[src/rtl/mem_request_arbiter.sv]
// Round-robin arbiter merging PORTS request channels onto one memory port,
// with optional burst locking and id-tagged response routing back to ports.
//
// Ports (flattened channel bundles, index p = requester):
//   clk, rst                  clock and synchronous active-high reset
//   req_in_*  [PORTS]         requester request channels (valid/ready, payload)
//   req_out_*                 merged registered request, id = {port, req id}
//   rsp_in_*                  memory responses, id upper bits select the port
//   rsp_out_* [PORTS]         per-requester registered responses
module mem_request_arbiter #(
   parameter  int PORTS        = 2,
   parameter  int DATA_WIDTH   = 32,
   parameter  int ADDR_WIDTH   = 10,
   parameter  int ID_WIDTH     = 1,
   parameter  int LOCK_ON_LAST = 1,
   localparam int PORT_BITS    = (PORTS > 1) ? $clog2(PORTS) : 1,
   localparam int OUT_ID_WIDTH = ID_WIDTH + PORT_BITS
) (
   input  logic                                  clk,
   input  logic                                  rst,

   input  logic [PORTS-1:0]                      req_in_valid,
   output logic [PORTS-1:0]                      req_in_ready,
   input  logic [PORTS-1:0]                      req_in_read_enable,
   input  logic [PORTS-1:0]                      req_in_write_enable,
   input  logic [PORTS-1:0][ADDR_WIDTH-1:0]      req_in_addr,
   input  logic [PORTS-1:0][DATA_WIDTH-1:0]      req_in_data,
   input  logic [PORTS-1:0]                      req_in_last,
   input  logic [PORTS-1:0][ID_WIDTH-1:0]        req_in_id,

   output logic                                  req_out_valid,
   input  logic                                  req_out_ready,
   output logic                                  req_out_read_enable,
   output logic                                  req_out_write_enable,
   output logic [ADDR_WIDTH-1:0]                 req_out_addr,
   output logic [DATA_WIDTH-1:0]                 req_out_data,
   output logic                                  req_out_last,
   output logic [OUT_ID_WIDTH-1:0]               req_out_id,

   input  logic                                  rsp_in_valid,
   output logic                                  rsp_in_ready,
   input  logic                                  rsp_in_read_enable,
   input  logic                                  rsp_in_write_enable,
   input  logic [ADDR_WIDTH-1:0]                 rsp_in_addr,
   input  logic [DATA_WIDTH-1:0]                 rsp_in_data,
   input  logic                                  rsp_in_last,
   input  logic [OUT_ID_WIDTH-1:0]               rsp_in_id,

   output logic [PORTS-1:0]                      rsp_out_valid,
   input  logic [PORTS-1:0]                      rsp_out_ready,
   output logic [PORTS-1:0]                      rsp_out_read_enable,
   output logic [PORTS-1:0]                      rsp_out_write_enable,
   output logic [PORTS-1:0][ADDR_WIDTH-1:0]      rsp_out_addr,
   output logic [PORTS-1:0][DATA_WIDTH-1:0]      rsp_out_data,
   output logic [PORTS-1:0]                      rsp_out_last,
   output logic [PORTS-1:0][ID_WIDTH-1:0]        rsp_out_id
);

   logic [PORT_BITS-1:0] rr_ptr;
   logic [PORT_BITS-1:0] lock_port;
   logic                 locked;
   logic [PORT_BITS-1:0] grant;
   logic                 have_grant;
   logic                 load_ok;
   logic                 accept;
   logic [PORT_BITS-1:0] rr_next;

   assign load_ok = !req_out_valid || req_out_ready;

   // While locked the holder keeps the grant even with valid low, so no
   // other requester can slip into the middle of a burst.
   always_comb begin
      int idx;
      idx        = 0;
      grant      = lock_port;
      have_grant = locked;
      if (!locked) begin
         grant      = '0;
         have_grant = 1'b0;
         for (int k = 0; k < PORTS; k++) begin
            idx = int'(rr_ptr) + k;
            if (idx >= PORTS) idx = idx - PORTS;
            if (!have_grant && req_in_valid[idx]) begin
               have_grant = 1'b1;
               grant      = PORT_BITS'(idx);
            end
         end
      end
   end

   always_comb begin
      for (int i = 0; i < PORTS; i++) begin
         req_in_ready[i] = !rst && load_ok && have_grant && (int'(grant) == i);
      end
   end

   assign accept  = have_grant && req_in_valid[grant] && req_in_ready[grant];
   assign rr_next = (int'(grant) == PORTS - 1) ? '0 : grant + 1'b1;

   always_ff @(posedge clk) begin
      if (rst) begin
         req_out_valid <= 1'b0;
         rr_ptr        <= '0;
         locked        <= 1'b0;
         lock_port     <= '0;
      end else begin
         if (load_ok) req_out_valid <= accept;
         if (accept) begin
            req_out_read_enable  <= req_in_read_enable[grant];
            req_out_write_enable <= req_in_write_enable[grant];
            req_out_addr         <= req_in_addr[grant];
            req_out_data         <= req_in_data[grant];
            req_out_last         <= req_in_last[grant];
            req_out_id           <= {grant, req_in_id[grant]};
            if (req_in_last[grant] || LOCK_ON_LAST == 0) rr_ptr <= rr_next;
            if (req_in_last[grant]) begin
               locked <= 1'b0;
            end else if (LOCK_ON_LAST != 0) begin
               locked    <= 1'b1;
               lock_port <= grant;
            end
         end
      end
   end

   logic [PORT_BITS-1:0] rsp_sel;
   logic                 sel_free;
   logic                 rsp_take;

   assign rsp_sel = rsp_in_id[OUT_ID_WIDTH-1:ID_WIDTH];

   // Ids naming a port that does not exist fall through with sel_free=1
   // and are dropped, so the response channel can never wedge on them.
   always_comb begin
      sel_free = 1'b1;
      for (int p = 0; p < PORTS; p++) begin
         if (int'(rsp_sel) == p) sel_free = !rsp_out_valid[p] || rsp_out_ready[p];
      end
   end

   assign rsp_in_ready = !rst && sel_free;
   assign rsp_take     = rsp_in_valid && rsp_in_ready;

   always_ff @(posedge clk) begin
      for (int p = 0; p < PORTS; p++) begin
         if (rst) begin
            rsp_out_valid[p] <= 1'b0;
         end else if (!rsp_out_valid[p] || rsp_out_ready[p]) begin
            rsp_out_valid[p] <= rsp_take && (int'(rsp_sel) == p);
            if (rsp_take && (int'(rsp_sel) == p)) begin
               rsp_out_read_enable[p]  <= rsp_in_read_enable;
               rsp_out_write_enable[p] <= rsp_in_write_enable;
               rsp_out_addr[p]         <= rsp_in_addr;
               rsp_out_data[p]         <= rsp_in_data;
               rsp_out_last[p]         <= rsp_in_last;
               rsp_out_id[p]           <= rsp_in_id[ID_WIDTH-1:0];
            end
         end
      end
   end

endmodule

[config.mk]
export PLATFORM = ihp-sg13g2
export DESIGN_NAME = mem_request_arbiter
export DESIGN_NICKNAME = d
export VERILOG_FILES = /design/src/rtl/mem_request_arbiter.sv
export SDC_FILE = /design/constraint.sdc
export NUM_CORES = 1
export LEC_CHECK = 0
export BUFFER_PORTS_ARGS = -buffer_cell sg13g2_buf_2
export CAP_MARGIN = 0
export CORE_MARGIN = 20
export CORE_UTILIZATION = 35
export DETAILED_ROUTE_END_ITERATION = 10
export GPL_TIMING_DRIVEN = 0
export PLACE_DENSITY = 0.68
export SLEW_MARGIN = 15
export SYNTH_ARGS = -nofsm -noshare
export SYNTH_HDL_FRONTEND = slang
export SYNTH_SLANG_ARGS = --single-unit
[constraint.sdc]
create_clock -name clk -period 2.63 [get_ports clk]
set_input_delay 0.526 -clock clk [delete_from_list [all_inputs] [get_ports clk]]
set_output_delay 0.526 -clock clk [all_outputs]
set_load 0.05 [all_outputs]
==> flow_summary.ini, run 1 <==
[clock_network]
cts_setup_buffers = 0
ctsResizeCount = 0
cts_tree = built
htree_levels = 5
clock_path_buffers = 3
clockRootBuffer = buf_8
clock-sinks = 145
numCtsBuffers = 49
clkLatencyLatePin_ps = 380
cts-hold-fix-buffers = 0
clkTransAtPathRegs_ps = 30

[global_route]
grt_pass1_wl_mm = 38.3
grt_use_total = 0.0727
grt-ovfl-total = 0
grt_start_max_net_pins = 17
grt_antenna_before_repair = 0
grt_pass1_vias = 4964

[setup_path]
crit_path_max_incr_delay_ps = 210
crit_path_end_kind = primary output
critPathLaunchType = input port
worstPathCellList = buf_2, nor2b_2, a21oi_2, buf_8, buf_1, buf_8, buf_1, nor3_1, buf_2
worst_ep_required_time_ps = 2100
critPathArrivalTime_ps = 1870
critPathSlowestCell = buf_1
cp_max_fo = 8
crit_type = input port to primary output

[floorplanning]
die_width_um = 220
core_um2 = 32000
nWellTaps = 0
initial_core_util = 0.356
dieHeight_um = 220
dieArea_um2 = 48600
io_pins = 292
row_count = 47

[yosys]
synthTopCellsByArea = dfrbpq_1 (62%), mux2_1 (29%), buf_16 (1.2%)
yosys.area.top_type = dfrbpq_1
yosys_warnings = 1
avgSynthCellArea_um2 = 27.9
synth_cell_types = 30
synthCells = 409
seq_area_frac_synth = 0.623
synth_top_area_frac = 0.623
yosys_register_bits = 145
syn_area_um2 = 11400

[power]
pwr-share-clk = 0.333
power_leakage_nw = 1080
pwr_density_cell_nw_per_um2 = 466
combPwrFrac = 0.205
seq_power_share = 0.462
p_switching_mw = 1.95
p_int_mw = 5.89
vdd_ir_drop_max_mv = 7.94
switching_share = 0.249
power_mw = 7.84

[route]
viasPerCell = 4.80
drc = 0
firstDrtPassIters = 4
routed_wirelength_mm = 27.0
num_vias = 4452
metal2Wirelength_mm = 15.3
wl_metal4_um = 206
dr_wl_metal3_mm = 11.5
wl_per_cell_um = 29.1
drtIter0Drc = 112
drtAntennaViolNets = 0
routed.top_layer = Metal4

[status]
violations = max-fanout violations
status = finished, violations left

[placement]
place_ws_ps = 205
numPortBuffers = 290
dpl-instance-area_um2 = 15200
dp_hpwl_mm = 21.9
gp_congestion = 0.581

[hold_path]
hp-class = flop to flop

[sta]
tightest_slew_ps = 374
rsz0062_at_grt = false
finalWorstSetupSlack_ps = 234
setup_viol = 0
hold_viol_final = 0
clock.fmax_mhz = 417
clock_skew_ps = 11.6
max_slew_margin = 0.851
drv_fanout = 1
post-route-period-util = 0.911
period_needed_ps = 2400
timing.hold.ws_ps = 300
drv_slew = 0
setup_tns_ps = 0

[finish]
finish.net_count = 1061
drive_gt1_frac = 0.395
nFillCells = 1756
n_antenna_cell = 0
layout_common_cells = buf_2 (296), mux2_1 (184), dfrbpq_1 (145), tiehi (145), buf_8 (37)
fin_area_um2 = 16800
final_common_cell = buf_2
area_growth_syn_to_layout_pct = 47.4

[job]
cap_viol_max_count = 0
[path summary, 6_finish.rpt]
| path | start | depth (start not counted) | to | slack, ps |
|---|---|---|---|---|
| setup reg to reg | locked$_SDFFE_PP0P_ | 9 | req_out_addr[5]$_DFFE_PP_ | 950 |
| hold / removal | req_out_last$_DFFE_PP_ | 2 | req_out_last$_DFFE_PP_ | 300 |
| hold reg to reg | req_out_last$_DFFE_PP_ | 2 | req_out_last$_DFFE_PP_ | 300 |
| setup / recovery | req_in_valid[1] | 9 | req_in_ready[1] | 230 |
[critical path: cells and delay by family]
kind | cells | cell delay, ps
buf+inv | 6 | 900
simple gates | 2 | 300
compound gates | 1 | 130
[layout make-up]
class                      instances  area (µm²)  area share
tie                              145        1050      0.0626
buffer                            25         437      0.0260
clock buffer                      49        1500      0.0895
timing repair buffer             310        2780       0.165
inverter                           5        32.7     0.00194
multi-input combinational        233        3820       0.227
sequential                       145        7100       0.423
clock inverter                    15        81.6     0.00486
[Yosys cell counts]
cell type and number:
buf_16 3, tiehi 1, o21ai_1 5, and3_1 1
buf_4 9, nand3_1 5, nand2b_2 1, buf_2 6
and4_1 1, mux2_1 184, or2_1 1, inv_1 4
nand2b_1 5, nand4_1 1, nor2b_2 1, nand2_1 2
dfrbpq_1 145, a22oi_1 1, nor4_2 1, a21o_1 1
nor2b_1 3, nor2_1 5, a21oi_2 1, buf_8 4
buf_1 3, nor3_1 3, and2_1 2, inv_4 1
nor4_1 1, a21oi_1 8
[layer usage]
metal,up-vias,GRT usage
Metal1,2455,-
Metal2,1963,0.182
Metal3,34,0.115
Metal4,0,0
Metal5,-,0
[flip-flops by register name, summed over array words and instances, names as in the netlist, 2 cells and up]
signal	count
rsp_out_data	64
rsp_out_write_enable	2
rsp_out_valid	2
rsp_out_read_enable	2
rsp_out_addr	20
req_out_data	32
rsp_out_id	2
rsp_out_last	2
req_out_id	2
req_out_addr	10
[power by group through the flow]
stage | combinational [mW] | sequential [mW] | clock [mW]
after global placement | 1.60 | 3.63 | 0
after floorplan | 0.396 | 4.31 | 0
after detailed placement | 1.61 | 3.65 | 0
final | 1.60 | 3.62 | 2.61
after global routing | 1.68 | 3.66 | 2.78
after CTS | 1.62 | 3.63 | 2.66
[metrics by stage]
step | utilization | instances
6_report | 0.525 | 927
5_1_grt | 0.525 | 927
4_1_cts | 0.525 | 927
3_5_place_dp | 0.476 | 863
3_3_place_gp | 0.471 | 843
2_1_floorplan | - | 553
[kinds of logic after synthesis]
logic type,after synthesis,synth area share
and+or+nand+nor,33,0.0282
AOI/OAI and AO/OA,16,0.0137
muxes,184,0.293
buffers and inverters,30,0.0412
other,1,0.000637
DFF,145,0.623
No activity file was read; power rests on OpenSTA's default activity.
==> run 2: changes to the inputs <==
--- a/config.mk
+++ b/config.mk
@@ -7,6 +7,7 @@
 export LEC_CHECK = 0
 export BUFFER_PORTS_ARGS = -buffer_cell sg13g2_buf_2
 export CAP_MARGIN = 0
+export CORE_ASPECT_RATIO = 1.1
 export CORE_MARGIN = 20
 export CORE_UTILIZATION = 35
 export DETAILED_ROUTE_END_ITERATION = 10
==> constraint.sdc (replaced) <==
create_clock -name clk -period 2.65 [get_ports clk]
set_input_delay 0.53 -clock clk [delete_from_list [all_inputs] [get_ports clk]]
set_output_delay 0.53 -clock clk [all_outputs]
set_load 0.05 [all_outputs]
==> run 2 against run 1 <==
Compared with the run above: the run still ends with max-fanout violations unresolved; worst hold slack got worse by 3.2 ps; utilization increased by 0.25 points; final area unchanged; cell count unchanged; via count increased by 1.2%; clock power barely moved; flip-flop and latch count is the same; non-clock buffer count unchanged; critical path type is now flop to primary output.
==> flow_summary.ini, run 2 (synthesized netlist as in run 1, its figures left out) <==
[status]
status = finished, violations left
violations = max-fanout violations

[route]
drtIter0Drc = 171
num_vias = 4507
dr_wl_metal3_mm = 11.8
viasPerCell = 4.86
wl_metal4_um = 103
routed_wirelength_mm = 27.2
firstDrtPassIters = 4
wl_per_cell_um = 29.4
metal2Wirelength_mm = 15.3
drtAntennaViolNets = 0
drc = 0
routed.top_layer = Metal4

[floorplanning]
io_pins = 292
initial_core_util = 0.358
row_count = 49
core_um2 = 31800
dieArea_um2 = 48600
nWellTaps = 0
die_width_um = 212
dieHeight_um = 229

[sta]
hold_viol_final = 0
tightest_slew_ps = 382
setup_viol = 0
drv_fanout = 1
clock.fmax_mhz = 416
clock_skew_ps = 5.54
max_slew_margin = 0.848
finalWorstSetupSlack_ps = 248
post-route-period-util = 0.906
rsz0062_at_grt = false
drv_slew = 0
setup_tns_ps = 0
period_needed_ps = 2400

[global_route]
grt_pass1_vias = 5043
grt_use_total = 0.0728
grt_antenna_before_repair = 0
grt-ovfl-total = 0
grt_start_max_net_pins = 17
grt_pass1_wl_mm = 38.3

[clock_network]
htree_levels = 5
ctsResizeCount = 0
clock-sinks = 145
clkLatencyLatePin_ps = 370
cts_setup_buffers = 0
clkTransAtPathRegs_ps = 30
clockRootBuffer = buf_8
numCtsBuffers = 49
cts_tree = built
clock_path_buffers = 3
cts-hold-fix-buffers = 0

[setup_path]
crit_type = flop to primary output
critPathArrivalTime_ps = 1870
worst_ep_required_time_ps = 2120
critPathLaunchType = flop
crit_path_end_kind = primary output
cp_max_fo = 8
cp-startpoint = locked$_SDFFE_PP0P_
r2r-start = locked$_SDFFE_PP0P_

[placement]
place_ws_ps = 239
numPortBuffers = 290
dp_hpwl_mm = 22.3
gp_congestion = 0.587

[finish]
top_regs = rsp_out_data: 64 flops, req_out_data: 32 flops, rsp_out_addr: 20 flops
largest_register_ff_count = 64
layout_common_cells = buf_2 (296), mux2_1 (184), dfrbpq_1 (145), tiehi (145), buf_8 (37)
final_common_cell = buf_2
finish.net_count = 1061
area_growth_syn_to_layout_pct = 47.4
drive_gt1_frac = 0.395
nFillCells = 1753
n_antenna_cell = 0
top_register = rsp_out_data

[power]
pwr_density_cell_nw_per_um2 = 463
power_leakage_nw = 1070
power_mw = 7.78
vdd_ir_drop_max_mv = 4.71

[hold_path]
hold_path_startpoint = req_out_last$_DFFE_PP_
hp-class = flop to flop

[job]
cap_viol_max_count = 0
-- run 2: cell counts in the layout (fill, tap and decap cells not counted) --
Identical to the previous run, type by type.
-- run 2: routing by layer --
layer | vias up | track usage
Metal4 | 0 | 0
Metal1 | 2453 | -
Metal5 | - | 0
Metal3 | 20 | 0.116
Metal2 | 2034 | 0.183
-- run 2: power by group --
group,internal (mW),switching [mW]
Combinational,0.575,1.02
Sequential,3.46,0.134
Clock,1.80,0.785
Total,5.84,1.94
-- run 2: area by class of cell --
class                   instances  area, µm²  share of cell area
inverters                       5       32.7             0.00194
repair buffers                310       2780               0.165
clock inverters                15       81.6             0.00486
flip-flops and latches        145       7100               0.423
tie cells                     145       1050              0.0626
clock buffers                  49       1500              0.0895
plain buffers                  25        437              0.0260
multi-input cells             233       3820               0.227
-- run 2: path summary, 6_finish.rpt --
check                                                  to  cells after the start  slack, ps
worst min-delay path               req_out_last$_DFFE_PP_                      2        300
worst min register to register     req_out_last$_DFFE_PP_                      2        300
worst max register to register  req_out_addr[3]$_DFFE_PP_                      9        960
worst max-delay path                      req_in_ready[1]                      9        250
-- run 2: stage by stage --
| stage | hold WS (ps) | cells | util | cell area (µm²) |
|---|---|---|---|---|
| after global placement | 294 | 843 | 0.474 | 15100 |
| after floorplan | 279 | 553 | - | 12400 |
| final | 296 | 927 | 0.528 | 16800 |
| after CTS | 304 | 927 | 0.528 | 16800 |
| after global routing | 320 | 927 | 0.528 | 16800 |
| after detailed placement | 296 | 863 | 0.478 | 15200 |
-- run 2: critical path, cell delays in order, from the launching register on --
cell and delay, ps:
dfrbpq_1 160, buf_2 100, and2_1 100, a21oi_2 150, buf_8 120, buf_1 250
buf_8 150, buf_1 210, nor3_1 100, buf_2 160
==> run 3: changes to the inputs <==
--- a/config.mk
+++ b/config.mk
@@ -6,7 +6,7 @@
 export NUM_CORES = 1
 export LEC_CHECK = 0
 export BUFFER_PORTS_ARGS = -buffer_cell sg13g2_buf_2
-export CAP_MARGIN = 0
+export CAP_MARGIN = 15
 export CORE_ASPECT_RATIO = 1.1
 export CORE_MARGIN = 20
 export CORE_UTILIZATION = 35
==> constraint.sdc (replaced) <==
create_clock -name clk -period 2.65 [get_ports clk]
set_input_delay 0.1325 -clock clk [delete_from_list [all_inputs] [get_ports clk]]
set_output_delay 0.1325 -clock clk [all_outputs]
set_load 0.05 [all_outputs]
==> run 3 against run 2 <==
Compared with the run above: the run still ends with max-fanout violations unresolved; critical path depth unchanged; final area increased by 4.9%; sequential share of layout area decreased by 2.0 points; non-clock buffer count increased by 50; utilization increased by 2.6 points; via count increased by 5.0%; critical endpoint unchanged.
==> flow_summary.ini, run 3 (synthesized netlist as in run 1, its figures left out) <==
[setup_path]
crit_path_end_kind = primary output
crit_type = flop to primary output
worst_ep_required_time_ps = 2520
critPathLaunchType = flop
cp_max_fo = 8
critPathArrivalTime_ps = 1860

[sta]
setup_tns_ps = 0
tightest_slew_ps = 383
period_needed_ps = 1990
finalWorstSetupSlack_ps = 655
clock_skew_ps = 5.41
clock.fmax_mhz = 501
drv_fanout = 1
setup_viol = 0
drv_slew = 0
timing.hold.ws_ps = 19.4
max_slew_margin = 0.847
hold_viol_final = 0
rsz0062_at_grt = false
post-route-period-util = 0.753

[finish]
layout_common_cells = buf_2 (296), mux2_1 (184), dfrbpq_1 (145), tiehi (145), dlygate4sd3_1 (50)
fin_area_um2 = 17600
largest_register_ff_count = 64
drive_gt1_frac = 0.375
nFillCells = 1686
top_register = rsp_out_data
n_antenna_cell = 0
area_growth_syn_to_layout_pct = 54.6
finish.net_count = 1111
post-route-util = 0.554
final_common_cell = buf_2
top_regs = rsp_out_data: 64 flops, req_out_data: 32 flops, rsp_out_addr: 20 flops
finalNonFillerCells = 977

[power]
pwr_density_cell_nw_per_um2 = 444
pwr-share-clk = 0.331
switching_share = 0.249
vdd_ir_drop_max_mv = 4.70
p_int_mw = 5.88
p_switching_mw = 1.95
power_mw = 7.83
combPwrFrac = 0.210
seq_power_share = 0.460
power_leakage_nw = 1040

[placement]
dp_cells = 863
dp_hpwl_mm = 22.3
place_ws_ps = 936
numPortBuffers = 290
dpl-instance-area_um2 = 15200
gp_congestion = 0.587

[clock_network]
clock-sinks = 145
numCtsBuffers = 49
clock_path_buffers = 3
clkLatencyLatePin_ps = 370
cts_setup_buffers = 0
clkTransAtPathRegs_ps = 30
cts_tree = built
htree_levels = 5
clockRootBuffer = buf_8
cts-hold-fix-buffers = 50
ctsResizeCount = 0

[route]
wl_per_cell_um = 28.6
routed_wirelength_mm = 27.9
viasPerCell = 4.84
drtAntennaViolNets = 0
drc = 0
drtIter0Drc = 166
num_vias = 4731
firstDrtPassIters = 4

[status]
violations = max-fanout violations
status = finished, violations left

[floorplanning]
io_pins = 292
dieArea_um2 = 48600
row_count = 49
nWellTaps = 0
die_width_um = 212
dieHeight_um = 229
initial_core_util = 0.358
core_um2 = 31800

[hold_path]
hp-class = input port to flop

[job]
cap_viol_max_count = 0

[global_route]
grt_use_total = 0.0748
grt_antenna_before_repair = 0
grt_pass1_wl_mm = 39.8
grt_start_max_net_pins = 17
grt_pass1_vias = 5268
grt-ovfl-total = 0
[run 3: cell count changes in the layout (fill, tap and decap cells not counted), sizes merged]
cell         previous run  this run
dlygate4sd3             0        50
[run 3: critical path, cell delays in order, from the launching register on]
cell	delay [ps]
dfrbpq_1	160
buf_2	100
and2_1	100
a21oi_2	150
buf_8	120
buf_1	250
buf_8	150
buf_1	200
nor3_1	100
buf_2	160
[run 3: final timing paths]
kind,from,to,slack [ps],cells past startpoint
hold / removal,req_in_valid[1],req_out_id[1]$_DFFE_PP_,20,3
setup / recovery,locked$_SDFFE_PP0P_,req_in_ready[1],660,9
hold reg to reg,req_out_last$_DFFE_PP_,req_out_last$_DFFE_PP_,300,2
setup reg to reg,locked$_SDFFE_PP0P_,req_out_addr[2]$_DFFE_PP_,970,9
[run 3: layer usage]
metal,vias to the layer above,routed length (µm),GRT usage
Metal5,-,0,0
Metal4,0,270,0
Metal3,40,11900,0.117
Metal2,2139,15800,0.190
Metal1,2552,-,-
[run 3: area by class of cell]
| class | instances | area (µm²) | share of cell area |
|---|---|---|---|
| Sequential cell | 145 | 7100 | 0.403 |
| Clock buffer | 49 | 1500 | 0.0854 |
| Clock inverter | 15 | 81.6 | 0.00463 |
| Timing Repair Buffer | 360 | 3590 | 0.204 |
| Tie cell | 145 | 1050 | 0.0597 |
| Inverter | 5 | 32.7 | 0.00185 |
| Multi-Input combinational cell | 233 | 3820 | 0.217 |
| Buffer | 25 | 437 | 0.0248 |
[run 3: power groups by stage]
stage | combinational, mW | clock, mW | sequential, mW
finish | 1.64 | 2.59 | 3.60
global route | 1.72 | 2.74 | 3.63
CTS | 1.65 | 2.63 | 3.60
detailed placement | 1.60 | 0 | 3.62
global placement | 1.59 | 0 | 3.61
floorplan | 0.393 | 0 | 4.28
